File: src/rtl/vdma_write_mc_sched.sv
// Multi-channel VDMA write scheduler: per-channel frame FSMs feed a round-robin
// burst arbiter that drives one DDR write master and reports completed frames.
module vdma_write_mc_sched #(
  parameter int g_NUM_CH    = 2,
  parameter int g_OP_DW     = 64,
  parameter int g_BURST_LEN = 16,
  parameter int g_NUM_BUFF  = 3
) (
  input  logic                   aclk_i,
  input  logic                   aclk_rstn_i,
  input  logic                   vdma_ip_en_i,
  input  logic [g_NUM_CH-1:0]    ch_frame_start_i,
  input  logic [g_NUM_CH-1:0]    ch_frame_end_i,
  input  logic [g_NUM_CH*16-1:0] ch_level_i,
  input  logic                   buff_base_wr_i,
  input  logic [1:0]             buff_base_ch_i,
  input  logic [1:0]             buff_base_idx_i,
  input  logic [31:0]            buff_base_data_i,
  input  logic                   write_ackn_i,
  input  logic                   write_done_i,
  output logic                   write_req_o,
  output logic [7:0]             write_length_o,
  output logic [37:0]            write_start_addr_o,
  output logic [1:0]             write_ch_o,
  output logic                   frame_size_valid_o,
  output logic [1:0]             frame_size_ch_o,
  output logic [31:0]            frame_size_o,
  output logic [g_NUM_CH-1:0]    int_dma_o,
  output logic [g_NUM_CH*2-1:0]  cur_buff_idx_o
);
  localparam logic [15:0] LP_BURST    = 16'(g_BURST_LEN);
  localparam logic [37:0] LP_BPB      = 38'(g_OP_DW / 8);
  localparam logic [1:0]  LP_LAST_CH  = 2'(g_NUM_CH - 1);
  localparam logic [1:0]  LP_LAST_BUF = 2'(g_NUM_BUFF - 1);

  typedef enum logic [1:0] {CH_IDLE, CH_ACTIVE, CH_FLUSH} ch_state_e;
  typedef enum logic [1:0] {ST_ARB, ST_REQ, ST_WAIT_DONE} arb_state_e;

  ch_state_e   ch_state_q [4];
  ch_state_e   ch_state_d [4];
  logic [37:0] addr_q     [4];
  logic [37:0] addr_d     [4];
  logic [31:0] byte_cnt_q [4];
  logic [31:0] byte_cnt_d [4];
  logic [1:0]  cur_idx_q  [4];
  logic [1:0]  cur_idx_d  [4];
  logic [31:0] base_q     [4][4];
  logic [31:0] base_d     [4][4];
  logic [15:0] level_s    [4];

  arb_state_e    arb_q, arb_d;
  logic [1:0]    grant_q, grant_d;
  logic [1:0]    last_grant_q, last_grant_d;
  logic [8:0]    beats_q, beats_d;
  logic          write_req_q, write_req_d;
  logic [7:0]    write_length_q, write_length_d;
  logic [37:0]   write_addr_q, write_addr_d;
  logic [1:0]    write_ch_q, write_ch_d;
  logic          fs_valid_q, fs_valid_d;
  logic [1:0]    fs_ch_q, fs_ch_d;
  logic [31:0]   fs_size_q, fs_size_d;
  logic [g_NUM_CH-1:0] int_dma_q, int_dma_d;

  logic          found_s;
  logic          comp_found_s;
  logic [1:0]    comp_ch_s;
  logic [1:0]    rr_s;
  logic [2:0]    rr_sum_s;
  logic [37:0]   inc_s;

  // Per-channel FIFO levels and current buffer index flattened onto ports.
  always_comb begin
    cur_buff_idx_o = '0;
    for (int i = 0; i < 4; i++) begin
      level_s[i] = 16'd0;
    end
    for (int i = 0; i < g_NUM_CH; i++) begin
      level_s[i] = ch_level_i[16*i +: 16];
      cur_buff_idx_o[2*i +: 2] = cur_idx_q[i];
    end
  end

  // Next-state logic for base table, channel FSMs, arbiter and reporting.
  always_comb begin
    arb_d          = arb_q;
    grant_d        = grant_q;
    last_grant_d   = last_grant_q;
    beats_d        = beats_q;
    write_req_d    = write_req_q;
    write_length_d = write_length_q;
    write_addr_d   = write_addr_q;
    write_ch_d     = write_ch_q;
    fs_valid_d     = 1'b0;
    fs_ch_d        = fs_ch_q;
    fs_size_d      = fs_size_q;
    int_dma_d      = '0;
    found_s        = 1'b0;
    comp_found_s   = 1'b0;
    comp_ch_s      = 2'd0;
    rr_s           = 2'd0;
    rr_sum_s       = 3'd0;
    inc_s          = {29'd0, beats_q} * LP_BPB;
    for (int i = 0; i < 4; i++) begin
      ch_state_d[i] = ch_state_q[i];
      addr_d[i]     = addr_q[i];
      byte_cnt_d[i] = byte_cnt_q[i];
      cur_idx_d[i]  = cur_idx_q[i];
      for (int j = 0; j < 4; j++) begin
        base_d[i][j] = base_q[i][j];
      end
    end

    if (buff_base_wr_i && (int'(buff_base_ch_i) < g_NUM_CH) &&
        (int'(buff_base_idx_i) < g_NUM_BUFF)) begin
      base_d[buff_base_ch_i][buff_base_idx_i] = buff_base_data_i;
    end else begin
      base_d[0][0] = base_q[0][0];
    end

    for (int i = 0; i < g_NUM_CH; i++) begin
      case (ch_state_q[i])
        CH_IDLE: begin
          if (ch_frame_start_i[i] && vdma_ip_en_i) begin
            ch_state_d[i] = CH_ACTIVE;
            addr_d[i]     = {6'd0, base_q[i][cur_idx_q[i]]};
            byte_cnt_d[i] = 32'd0;
          end else begin
            ch_state_d[i] = CH_IDLE;
          end
        end
        CH_ACTIVE: ch_state_d[i] = ch_frame_end_i[i] ? CH_FLUSH : CH_ACTIVE;
        CH_FLUSH:  ch_state_d[i] = CH_FLUSH;
        default:   ch_state_d[i] = CH_IDLE;
      endcase
    end

    case (arb_q)
      ST_ARB: begin
        for (int k = 0; k < g_NUM_CH; k++) begin
          rr_sum_s = {1'b0, last_grant_q} + 3'd1 + 3'(k);
          if (rr_sum_s >= 3'(g_NUM_CH)) begin
            rr_sum_s = rr_sum_s - 3'(g_NUM_CH);
          end else begin
            rr_sum_s = rr_sum_s;
          end
          rr_s = rr_sum_s[1:0];
          if (!found_s &&
              (((ch_state_q[rr_s] == CH_ACTIVE) && (level_s[rr_s] >= LP_BURST)) ||
               ((ch_state_q[rr_s] == CH_FLUSH) && (level_s[rr_s] != 16'd0)))) begin
            found_s = 1'b1;
            grant_d = rr_s;
            // A flushing channel may hold less than a full burst.
            if ((ch_state_q[rr_s] == CH_FLUSH) && (level_s[rr_s] < LP_BURST)) begin
              beats_d = level_s[rr_s][8:0];
            end else begin
              beats_d = 9'(g_BURST_LEN);
            end
            arb_d          = ST_REQ;
            write_req_d    = 1'b1;
            write_length_d = 8'(beats_d - 9'd1);
            write_addr_d   = addr_q[rr_s];
            write_ch_d     = rr_s;
          end else begin
            found_s = found_s;
          end
        end
      end
      ST_REQ: begin
        if (write_ackn_i) begin
          arb_d       = ST_WAIT_DONE;
          write_req_d = 1'b0;
        end else begin
          arb_d = ST_REQ;
        end
      end
      ST_WAIT_DONE: begin
        if (write_done_i) begin
          addr_d[grant_q]     = addr_q[grant_q] + inc_s;
          byte_cnt_d[grant_q] = byte_cnt_q[grant_q] + inc_s[31:0];
          last_grant_d        = grant_q;
          arb_d               = ST_ARB;
        end else begin
          arb_d = ST_WAIT_DONE;
        end
      end
      default: begin
        arb_d       = ST_ARB;
        write_req_d = 1'b0;
      end
    endcase

    // The channel owning the in-flight burst cannot complete until it returns.
    for (int i = 0; i < g_NUM_CH; i++) begin
      if (!comp_found_s && (ch_state_q[i] == CH_FLUSH) && (level_s[i] == 16'd0) &&
          !((arb_q != ST_ARB) && (grant_q == 2'(i)))) begin
        comp_found_s = 1'b1;
        comp_ch_s    = 2'(i);
      end else begin
        comp_found_s = comp_found_s;
      end
    end
    for (int i = 0; i < g_NUM_CH; i++) begin
      int_dma_d[i] = comp_found_s && (comp_ch_s == 2'(i));
    end
    if (comp_found_s) begin
      ch_state_d[comp_ch_s] = CH_IDLE;
      cur_idx_d[comp_ch_s]  = (cur_idx_q[comp_ch_s] == LP_LAST_BUF) ? 2'd0 :
                              cur_idx_q[comp_ch_s] + 2'd1;
      fs_valid_d = 1'b1;
      fs_ch_d    = comp_ch_s;
      fs_size_d  = byte_cnt_q[comp_ch_s];
    end else begin
      fs_valid_d = 1'b0;
    end
  end

  // State registers and registered outputs.
  always_ff @(posedge aclk_i or negedge aclk_rstn_i) begin
    if (!aclk_rstn_i) begin
      arb_q          <= ST_ARB;
      grant_q        <= 2'd0;
      last_grant_q   <= LP_LAST_CH;
      beats_q        <= 9'd0;
      write_req_q    <= 1'b0;
      write_length_q <= 8'd0;
      write_addr_q   <= 38'd0;
      write_ch_q     <= 2'd0;
      fs_valid_q     <= 1'b0;
      fs_ch_q        <= 2'd0;
      fs_size_q      <= 32'd0;
      int_dma_q      <= '0;
      for (int i = 0; i < 4; i++) begin
        ch_state_q[i] <= CH_IDLE;
        addr_q[i]     <= 38'd0;
        byte_cnt_q[i] <= 32'd0;
        cur_idx_q[i]  <= 2'd0;
        for (int j = 0; j < 4; j++) begin
          base_q[i][j] <= 32'd0;
        end
      end
    end else begin
      arb_q          <= arb_d;
      grant_q        <= grant_d;
      last_grant_q   <= last_grant_d;
      beats_q        <= beats_d;
      write_req_q    <= write_req_d;
      write_length_q <= write_length_d;
      write_addr_q   <= write_addr_d;
      write_ch_q     <= write_ch_d;
      fs_valid_q     <= fs_valid_d;
      fs_ch_q        <= fs_ch_d;
      fs_size_q      <= fs_size_d;
      int_dma_q      <= int_dma_d;
      for (int i = 0; i < 4; i++) begin
        ch_state_q[i] <= ch_state_d[i];
        addr_q[i]     <= addr_d[i];
        byte_cnt_q[i] <= byte_cnt_d[i];
        cur_idx_q[i]  <= cur_idx_d[i];
        for (int j = 0; j < 4; j++) begin
          base_q[i][j] <= base_d[i][j];
        end
      end
    end
  end

  assign write_req_o        = write_req_q;
  assign write_length_o     = write_length_q;
  assign write_start_addr_o = write_addr_q;
  assign write_ch_o         = write_ch_q;
  assign frame_size_valid_o = fs_valid_q;
  assign frame_size_ch_o    = fs_ch_q;
  assign frame_size_o       = fs_size_q;
  assign int_dma_o          = int_dma_q;

endmodule

File: config.mk
export PLATFORM = ihp-sg13g2
export DESIGN_NAME = vdma_write_mc_sched
export DESIGN_NICKNAME = d
export VERILOG_FILES = /design/src/rtl/vdma_write_mc_sched.sv
export SDC_FILE = /design/constraint.sdc
export NUM_CORES = 1
export LEC_CHECK = 0
export BUFFER_PORTS_ARGS = -buffer_cell sg13g2_buf_4
export CORE_MARGIN = 20
export CORE_UTILIZATION = 50
export CTS_BUF_LIST = sg13g2_buf_16
export DETAILED_ROUTE_END_ITERATION = 12
export PLACE_DENSITY = 0.7
export SLEW_MARGIN = 10
export SYNTH_ARGS = -nofsm -noshare
export SYNTH_HDL_FRONTEND = slang
export SYNTH_SLANG_ARGS = --single-unit
File: constraint.sdc
create_clock -name aclk_i -period 4.5 [get_ports aclk_i]
set_clock_uncertainty 0.15 [all_clocks]
set_input_delay 0.225 -clock aclk_i [delete_from_list [all_inputs] [get_ports aclk_i]]
set_output_delay 0.225 -clock aclk_i [all_outputs]
set_load 0.005 [all_outputs]
After elaboration in Yosys (flattened, before gate mapping)
Index checks and enable logic that the tools add are counted.
- flip-flop bits (word level): 907
- output and inout port bits: 90
- add/subtract/negate cells: 9
- $lt $le $gt $ge: 20
- equal/unequal tests: 15
- multiplexer cells: 103
- bitwise logic cells: 11
- reduce and logical (&&, ||, !) cells: 44
- operator list (cell ; number):
    512-bit bitwise mux ; 1
    38-bit 2-to-1 mux ; 13
    32-bit 2-to-1 mux ; 14
    128-bit 2-to-1 mux ; 3
    152-bit 2-to-1 mux ; 2
    32-bit binary-select mux with 2-bit select ; 4
    128-bit demux with 2-bit select ; 1
    38-bit binary-select mux with 2-bit select ; 3
    152-bit bitwise mux ; 1
    128-bit bitwise mux ; 1
    32-bit demux with 2-bit select ; 2
    38-bit demux with 2-bit select ; 1
    9-bit 2-to-1 mux ; 8
    16-bit binary-select mux with 2-bit select ; 2
    16-bit 2-to-1 mux ; 4
    2-bit 2-to-1 mux ; 20
    38-bit by 12-bit adder with 38-bit output ; 1
    32-bit by 12-bit adder with 32-bit output ; 1
    16-bit by 5-bit greater-or-equal comparator with 1-bit output, second input constant ; 2
    16-bit zero test ; 2
    16-bit by 5-bit < comparator with 1-bit output, second input constant ; 2
    16-bit nonzero test ; 2
    3-bit greater-or-equal comparator, second input constant ; 8
    1-bit logical AND ; 24
    29 further kinds ; 80

Depth between registers and ports, before layout
Gate-level depths: netlist (run 1).
- word-level depth: 19
- depth in mapped cells: 15
- depth with buffers taken out: 8

Worst setup path before layout (run 1)
No wires, ideal clock.
- path type: register -> register
- start: reg grant_q[0]
- end: reg addr_q[108] (netlist name)
- library setup time: 126 ps
- data arrival time: 1760 ps
- setup slack: 2464 ps
- cell stages (with the launch flop): 12
- clock period less this slack: 2036 ps
- cells stage by stage: dfrbpq_1 buf_16 mux4_1 buf_4 nand4_1 buf_2 nor4_2 nand4_1 nor4_2 nor2b_2 xnor2_1 o21ai_1
- RTL lines (what ; line ; text):
    start: declaration ; 52 ; logic [1:0] grant_q, grant_d;
    start signal: assignment ; 243 ; grant_q <= grant_d;
    end signal: indexed assignment ; 256 ; addr_q[i] <= addr_d[i];
    end: declaration ; 41 ; logic [37:0] addr_q [4];

Worst setup path in the final report (run 1)
- start: reg grant_q[1]
- end: reg addr_q[107] (netlist name)
- cells in the longest elaborated chain, start to end: 8
- elaborated cells on any way between the ends: 13
- RTL lines (what ; line ; text):
    2-bit inverter with 3-bit output (implied by the code) * ; 178 ; addr_d[grant_q] = addr_q[grant_q] + inc_s;
    38-bit binary-select mux with 2-bit select (tied with other cells) ; 178 ;
    38-bit 2-to-1 mux (implied by the code) / 1-bit logical AND (equally long branches) ; 178 ;
    38-bit 2-to-1 mux (implied by the code) ; 178 ;
    38-bit by 12-bit adder with 38-bit output / 38-bit demux with 2-bit select (equally long branches) ; 178 ;
    152-bit bitwise mux * ; 178 ;
    152-bit 2-to-1 mux * ; 177 ; if (write_done_i) begin
    152-bit 2-to-1 mux * ; 137 ; case (arb_q)
Every way passes the cells marked *; elsewhere a longest branch is shown, timed or not. The select of a mux whose other input is x is not followed.
A chain may end at the register's enable or synchronous reset.

==> flow_summary.toml, run 1 <==
[worst_setup_path]
worstSetupPathType = "reg -> reg"
crit_fanout = 8
end_kind = "register"
crit_chain = "buf_1 > buf_2 > buf_1 > mux4_1 > nand4_1 > nor4_2 > nand4_1 > nor4_2 > nand3_1 > xor2_1 > o21ai_1"
reg2regPathDepth = 11
worstPathRequired_ps = 4540
crit_path_start_kind = "register"
r2r_setup_slack_ps = 1380
r2r_start = "grant_q[1]"
r2r_end = "addr_q[107]"
critical_path.max_stage_delay_ps = 330
worst-path-buf-inv = 3
slowest_stage = "nand4_1"
crit_arrival_ps = 3160
crit_family = "simple AND/OR/NAND/NOR gates"

[clocking]
clk_latency_ps = 330
cts_tree = "done"
cts.repair.resized = 0
cts_htree_levels = 4
root_buffer = "buf_16"
clockBufferDepth = 3
clkTransAtPathRegs_ps = 30
cts_sinks = 560
cts_buffers = 87

[logic_synthesis]
synth_nets = 2808
synth_seq_area_share_pct = 53.23
synth_most_common_cell = "dfrbpq_1"
synth_cell_type_count = 35
synth-seq-cells = 560
syn_inst = 2730
postSynthAreaPerCell_um2 = 18.88
synth_top_area_share_pct = 53.23
synthTopCellsByCount = "dfrbpq_1 (560), o21ai_1 (405), nand2_1 (359)"
synthFlopType = "dfrbpq_1"
synth.area.top_cells = "dfrbpq_1 (53%), mux2_1 (11%), o21ai_1 (7.1%)"
synth_top_area_cell = "dfrbpq_1"
syn-cell-area_um2 = 51550
ys_warn_count = 1

[power_and_ir_drop]
p_sw_w = 0.003554
switching_share_pct = 22.19
ir_drop_mv = 5.671
power.clock.fraction_pct = 29.0
intPower_w = 0.01246
powerDensity_nw_per_um2 = 270.7
p_leak_nw = 3104
combPwrFrac_pct = 20.0
sequentialPowerShare_pct = 51.0

[min_path]
holdPathStages = 3
whs_endpoint = "beats_q[1]"
hp-start = "ch_level_i[17]"
hp-class = "in -> reg"

[drt]
drt_iter0_drc = 1107
via_per_inst = 6.952
drc = 0
via_count = 21566
routedWlPerCell_um = 33.28
wl_um = 103200
dr.pass1.iters = 5
drt.antenna.violating_nets = 0

[finish]
fillers = 5058
regArea_um2 = 27430
multi_input_area_um2 = 21490
syn_to_final_growth_pct = 14.78
num-nets-final = 3172
drive_gt1_share_pct = 8.769
antenna_cells = 0
final_util_pct = 58.12
final_cells = 3102

[floorplan]
pin_count = 168
nWellTaps = 0
dieArea_um2 = 130400
fp-row-count = 84
start_util_pct = 50.63
die_w_um = 361.1
die_y_um = 361.1
fp.coreArea_um2 = 101800

[placed_design]
portBuffers = 166
pre_cts_ws_ps = 1388
dp.cells = 2967
dp_hpwl_um = 79570
routabilityCongestion = 0.5291

[global_routing]
grt_pass1_vias = 22091
track_usage_pct = 10.14
grt_antenna_before_repair = 0
grt-ovfl-total = 0
grt_pass1_wl_um = 159700
grt_max_degree = 17

[timing]
finalMaxSlewViolations = 0
drv_fanout = 1
worst_slew_pin_slew_ps = 903.5
period_needed_ps = 3122
hold_violations = 0
setup_tns_ps = 0
setup_ws_ps = 1378
setup_viol = 0
relSlewSlack_pct = 63.97
rsz0062_at_grt = "no"
period_share_pct = 69.38
clock.fmax_mhz = 320.3
hold_ws_ps = 62.80

[outcome]
status = "complete, but fails checks"
violations = "fanout limit"

[job]
cap_violations = 0
-- state kept, by name (all words and copies together), names as in the netlist, 4 cells and up --
register and cells:
cur_buff_idx_o 4, ch_state_q 4, beats_q 5, byte_cnt_q 122, write_length_o 5, base_q 192, write_start_addr_o 38, frame_size_o 32
addr_q 147
-- area by class of cell --
cell class	count	area share [%]
inverter	38	0.3496
clock buffer	97	7.436
timing repair buffer	562	9.522
multi-input combinational	1844	36.31
tie	1	0.01227
sequential	560	46.37
-- routing by layer --
layer	GRT usage, %	routed length, um	up-vias
Metal5	0	3	-
Metal3	17.24	48500	496
Metal2	23.76	51850	10207
Metal1	-	-	10859
Metal4	0.1516	2879	4
-- kinds of logic after synthesis --
family                    share of synthesized area (%)
DFF                                               53.23
other                                           0.01408
muxes                                             15.61
xor gates and xnor gates                          2.084
and+or+nand+nor                                   12.00
buffers and inverters                             5.083
AOI/OAI and AO/OA                                 11.99
-- tightest hold or removal path, stage by stage --
cell	delay [ps]
buf_4	80
a22oi_1	120
o21ai_1	80
-- power groups by stage --
stage | clock network [W] | registers, W | logic (W)
after floorplan | 0 | 0.00802 | 0.00245
after global placement | 0 | 0.00819 | 0.00307
after detailed placement | 0 | 0.00822 | 0.00313
after CTS | 0.00467 | 0.00817 | 0.00319
after global routing | 0.00484 | 0.00823 | 0.00348
final | 0.00465 | 0.00816 | 0.00320
-- per-stage QoR --
step	total power (W)	area, um^2
2_1_floorplan	0.01046	51550
6_report	0.01602	59170
3_5_place_dp	0.01135	54150
5_1_grt	0.01656	59170
3_3_place_gp	0.01126	54150
4_1_cts	0.01602	59170
-- cells in the final DEF, fill, tap and decap left out, types with 2 or more instances in the layout --
master / synthesis / layout
and2_1: 52 / 52
nor2b_1: 39 / 39
or4_1: 4 / 4
nand4_1: 20 / 20
nor4_1: 17 / 17
dfrbpq_1: 560 / 560
buf_2: 15 / 3
nor3_1: 30 / 30
xor2_1: 23 / 23
xnor2_1: 51 / 51
o21ai_1: 405 / 405
buf_1: 256 / 355
a21o_1: 7 / 7
or2_1: 7 / 7
a21oi_1: 119 / 119
nand2_1: 359 / 359
a221oi_1: 9 / 9
nand3b_1: 5 / 5
buf_4: 5 / 166
and4_1: 4 / 4
nor4_2: 3 / 3
nor3_2: 2 / 2
inv_1: 38 / 38
a22oi_1: 111 / 111
nand2b_1: 18 / 18
nand3_1: 94 / 94
nor2_1: 82 / 82
and3_1: 6 / 6
mux2_1: 309 / 309
dlygate4sd3_1: 0 / 38
mux4_1: 64 / 64
or3_1: 3 / 3
buf_16: 4 / 97
-- worst max path at each step --
stage          startpoint          end  slack, ps  cells past startpoint
3_3_place_gp   grant_q[1]  addr_q[108]       1490                     11
5_1_grt        grant_q[1]  addr_q[107]       1080                     11
3_5_place_dp   grant_q[1]  addr_q[107]       1390                     11
6_report       grant_q[1]  addr_q[107]       1380                     11
4_1_cts        grant_q[1]  addr_q[107]       1340                     11
2_1_floorplan  grant_q[0]  addr_q[108]       2460                     11
-- timing repair --
action                                  CTS  global route
setup buffers                             0             0
endpoints found under the setup margin    0             0
hold buffers                             38             0
hold endpoints to repair                201             0
(Power assumes the default switching activity.)
==> inputs of run 2 (changes only) <==
- PLACE_DENSITY: 0.7 -> 0.73
- clock period: 4.5 -> 2.5 ns (I/O delays scaled with it)
==> flow_summary.toml, run 2 (synthesis gave the netlist of run 1 again) <==
[finish]
antenna_cells = 0
regMostFlops = "base_q"
final_util_pct = 59.19
largest_register_ff_count = 192
final_cell_mix = "dfrbpq_1 (558), o21ai_1 (405), buf_1 (375)"
final_common_cell = "dfrbpq_1"
multi_input_area_um2 = 21540
reg_top3 = "base_q (192), addr_q (147), byte_cnt_q (122)"
fillers = 4992
final_cell_area_um2 = 60260
regArea_um2 = 27440
num-nets-final = 3259
drive_gt1_share_pct = 10.50
syn_to_final_growth_pct = 16.90

[clocking]
root_buffer = "buf_16"
cts_tree = "done"
cts_sinks = 560
clockBufferDepth = 3
clk_latency_ps = 340
clkTransAtPathRegs_ps = 20
cts_htree_levels = 4
cts_buffers = 87

[timing]
drv_fanout = 1
hold_violations = 0
worst_slew_pin_slew_ps = 497.8
relSlewSlack_pct = 80.15
period_share_pct = 97.23
clock.fmax_mhz = 411.4
finalMaxSlewViolations = 0
period_needed_ps = 2431
setup_tns_ps = 0
setup_viol = 0

[min_path]
hp-start = "ch_level_i[18]"
holdPathStages = 4
whs_endpoint = "beats_q[2]"
hp-class = "in -> reg"

[drt]
drc = 0
dr.pass1.iters = 5
drt_iter0_drc = 1325
drt.antenna.violating_nets = 0
via_count = 22020
via_per_inst = 6.905
routedWlPerCell_um = 33.31
wl_um = 106200

[floorplan]
start_util_pct = 50.63
nWellTaps = 0
pin_count = 168
fp.coreArea_um2 = 101800
die_w_um = 361.1
fp-row-count = 84
die_y_um = 361.1
dieArea_um2 = 130400

[worst_setup_path]
worstPathRequired_ps = 2570
end_kind = "register"
crit_fanout = 6
worstSetupPathType = "in -> reg"
crit_arrival_ps = 2500
reg2regPathDepth = 11
r2r_start = "ch_state_q[4]"
r2r_end = "write_length_o[1]"
crit_path_start_kind = "primary input"
r2r_setup_slack_ps = 110

[power_and_ir_drop]
ir_drop_mv = 5.577
fin_total_pwr_w = 0.02911
powerDensity_nw_per_um2 = 483.1
p_leak_nw = 3053

[placed_design]
dp_hpwl_um = 82060
portBuffers = 166
routabilityCongestion = 0.5298
placed_cell_area_um2 = 54910

[outcome]
violations = "fanout limit"
status = "complete, but fails checks"

[global_routing]
grt_pass1_wl_um = 163300
grt-ovfl-total = 0
grt_max_degree = 17
grt_antenna_before_repair = 0
track_usage_pct = 10.47
grt_pass1_vias = 22347

[job]
cap_violations = 0
run 2: cell count changes in the layout (fill, tap and decap cells not counted), sizes merged:
cell / change
buf: +73
dlygate4sd3: +14
run 2: layout make-up:
class	count	share of cell area (%)
inverter	38	0.3432
multi-input combinational	1844	35.75
sequential	560	45.53
timing repair buffer	649	11.06
clock buffer	97	7.302
tie	1	0.01204
run 2: report_power, final:
part	internal [W]	switching, W
clock network	0.00563	0.00274
logic	0.00301	0.00301
registers	0.0140	0.000743
run 2: critical path, stage by stage:
cell and delay, ps:
dlygate4sd3_1 360, buf_4 80, or4_1 220, a221oi_1 220
nand4_1 260, nand2_2 130, nand2_1 90, a21oi_1 90
dlygate4sd3_1 390, nor3_1 40, nor3_1 100, dlygate4sd3_1 380
run 2: how the worst max path moves through the flow:
stage                         to           from  cells past startpoint
2_1_floorplan        addr_q[108]     grant_q[0]                     11
3_3_place_gp    frame_size_o[28]     grant_q[0]                     12
3_5_place_dp      byte_cnt_q[31]     grant_q[0]                     12
4_1_cts           byte_cnt_q[31]     grant_q[0]                     12
5_1_grt           byte_cnt_q[63]     grant_q[1]                     13
6_report       write_length_o[1]  ch_level_i[3]                     12
run 2: stage by stage:
step | hold WS, ps | worst slack [ps] | instances
floorplan | 56.01 | 464.1 | 2730
global placement | 49.65 | -7.207 | 3036
detailed placement | 54.66 | -62.62 | 3037
CTS | 11.22 | -6.828 | 3186
global route | 8.934 | -10.30 | 3189
finish | 42.64 | 69.20 | 3189
run 2: what timing repair did:
item	4_1_cts	5_1_grt
endpoints found under the hold margin	211	0
endpoints found under the setup margin	16	166
setup buffers	0	3
resized for setup	3	14
pin swaps	0	2
hold buffers	52	0
run 2: routing by layer:
layer   track usage [%]  vias to the layer above  routed length (um)
Metal1                -                    11041                   -
Metal2            25.45                    10374               53930
Metal3            17.12                      605               48520
Metal4           0.1161                        0                3778
Metal5                0                        -                   0
==> inputs of run 3 (changes only) <==
- PLACE_DENSITY: 0.73 -> 0.7
==> flow_summary.toml, run 3 (synthesis gave the netlist of run 1 again) <==
[timing]
hold_violations = 0
drv_fanout = 1
rsz0062_at_grt = "no"
period_needed_ps = 2413
relSlewSlack_pct = 77.16
hold_ws_ps = 57.08
worst_slew_pin_slew_ps = 572.8
setup_tns_ps = 0
period_share_pct = 96.52
finalMaxSlewViolations = 0
clock.fmax_mhz = 414.4
setup_viol = 0

[drt]
wl_um = 106200
drt.antenna.violating_nets = 0
via_count = 22057
dr.pass1.iters = 5
drc = 0
via_per_inst = 6.934
drt_iter0_drc = 1248
routedWlPerCell_um = 33.38

[min_path]
hp-class = "reg -> reg"

[clocking]
root_buffer = "buf_16"
cts_buffers = 87
cts_sinks = 560
clk_latency_ps = 330
clockBufferDepth = 3
cts_htree_levels = 4
clkTransAtPathRegs_ps = 30
cts_tree = "done"

[finish]
largest_register_ff_count = 192
final_cell_mix = "dfrbpq_1 (559), o21ai_1 (405), buf_1 (360)"
syn_to_final_growth_pct = 16.67
num-nets-final = 3251
drive_gt1_share_pct = 10.66
regMostFlops = "base_q"
reg_top3 = "base_q (192), addr_q (147), byte_cnt_q (122)"
final_common_cell = "dfrbpq_1"
antenna_cells = 0

[global_routing]
grt_pass1_vias = 22289
track_usage_pct = 10.31
grt-ovfl-total = 0
grt_antenna_before_repair = 0
grt_max_degree = 17
grt_pass1_wl_um = 162200

[worst_setup_path]
critical_path.max_stage_delay_ps = 390
crit_top_cell = "dlygate4sd3_1"
slowest_stage = "dlygate4sd3_1"
crit_path_start_kind = "primary input"
crit_chain = "dlygate4sd3_1 > buf_4 > or4_1 > a221oi_1 > nand4_1 > nand2_2 > nand2_1 > a21oi_1 > dlygate4sd3_1 > nor3_1 > nor3_1 > dlygate4sd3_1"
worstSetupPathType = "in -> reg"
worstPathRequired_ps = 2560
crit_fanout = 6
crit_arrival_ps = 2470
end_kind = "register"

[power_and_ir_drop]
p_leak_nw = 3066
ir_drop_mv = 19.27
powerDensity_nw_per_um2 = 483.7

[job]
cap_violations = 0

[floorplan]
fp.coreArea_um2 = 101800
nWellTaps = 0
die_y_um = 361.1
pin_count = 168
fp-row-count = 84
start_util_pct = 50.63
die_w_um = 361.1
dieArea_um2 = 130400

[placed_design]
dp_hpwl_um = 81890
routabilityCongestion = 0.5267
portBuffers = 166

[outcome]
status = "complete, but fails checks"
violations = "fanout limit"
-- run 3: cell count changes in the layout (fill, tap and decap cells not counted), moves of 3 or more --
cell and delta:
buf_1 -15, buf_2 +10, dlygate4sd3_1 -4, nor4_1 +3
nor4_2 -3
-- run 3: metrics by stage --
stage                     utilization [%]  std cells  power, W  worst slack [ps]  area, um^2
after floorplan                         -       2730   0.01884             464.1       51550
after global placement              53.86       3026   0.02045             98.59       54840
after detailed placement            53.88       3028   0.02064             28.50       54850
after CTS                           58.97       3173   0.02906             28.03       60030
after global routing                59.07       3181   0.03004             6.701       60140
final                               59.07       3181   0.02909             87.09       60140
-- run 3: layout make-up --
type,count,area (um^2)
repair buffers,641,6595
flip-flops and latches,560,27440
multi-input cells,1844,21500
fillers,4977,41670
clock buffers,97,4400
tie cells,1,7.258
inverters,38,206.8
-- run 3: per-layer routing --
metal	wire length, um	GRT usage, %
Metal2	53640	24.43
Metal3	49150	17.29
Metal4	3319	0.1710
Metal5	61	0
-- run 3: power breakdown --
group | internal [W] | switching [W] | total (W)
logic | 0.00299 | 0.00301 | 0.00601
clock network | 0.00563 | 0.00274 | 0.00837
registers | 0.0140 | 0.000737 | 0.0147
-- run 3: worst max-delay path, delay by kind of cell --
family / cells / cell delay (ps)
buffers and inverters: 4 / 1210
and+or+nand+nor: 6 / 880
AOI/OAI and AO/OA: 2 / 260
-- run 3: final timing paths --
path | startpoint | endpoint | slack, ps | depth (start not counted)
hold reg to reg | addr_q[39] | addr_q[39] | 60 | 0
max in group asynchronous | aclk_rstn_i | base_q[491] | 1040 | 6
min in group asynchronous | aclk_rstn_i | base_q[449] | 290 | 2
hold / removal | addr_q[39] | addr_q[39] | 60 | 0
setup reg to reg | grant_q[0] | addr_q[106] | 150 | 13
setup / recovery | ch_level_i[2] | write_length_o[1] | 90 | 12
-- run 3: repair_timing --
item                                    CTS  global route
endpoints found under the hold margin   213             0
setup buffers                             0             8
resized for setup                         0             9
hold buffers                             48             0
endpoints found under the setup margin    0            49
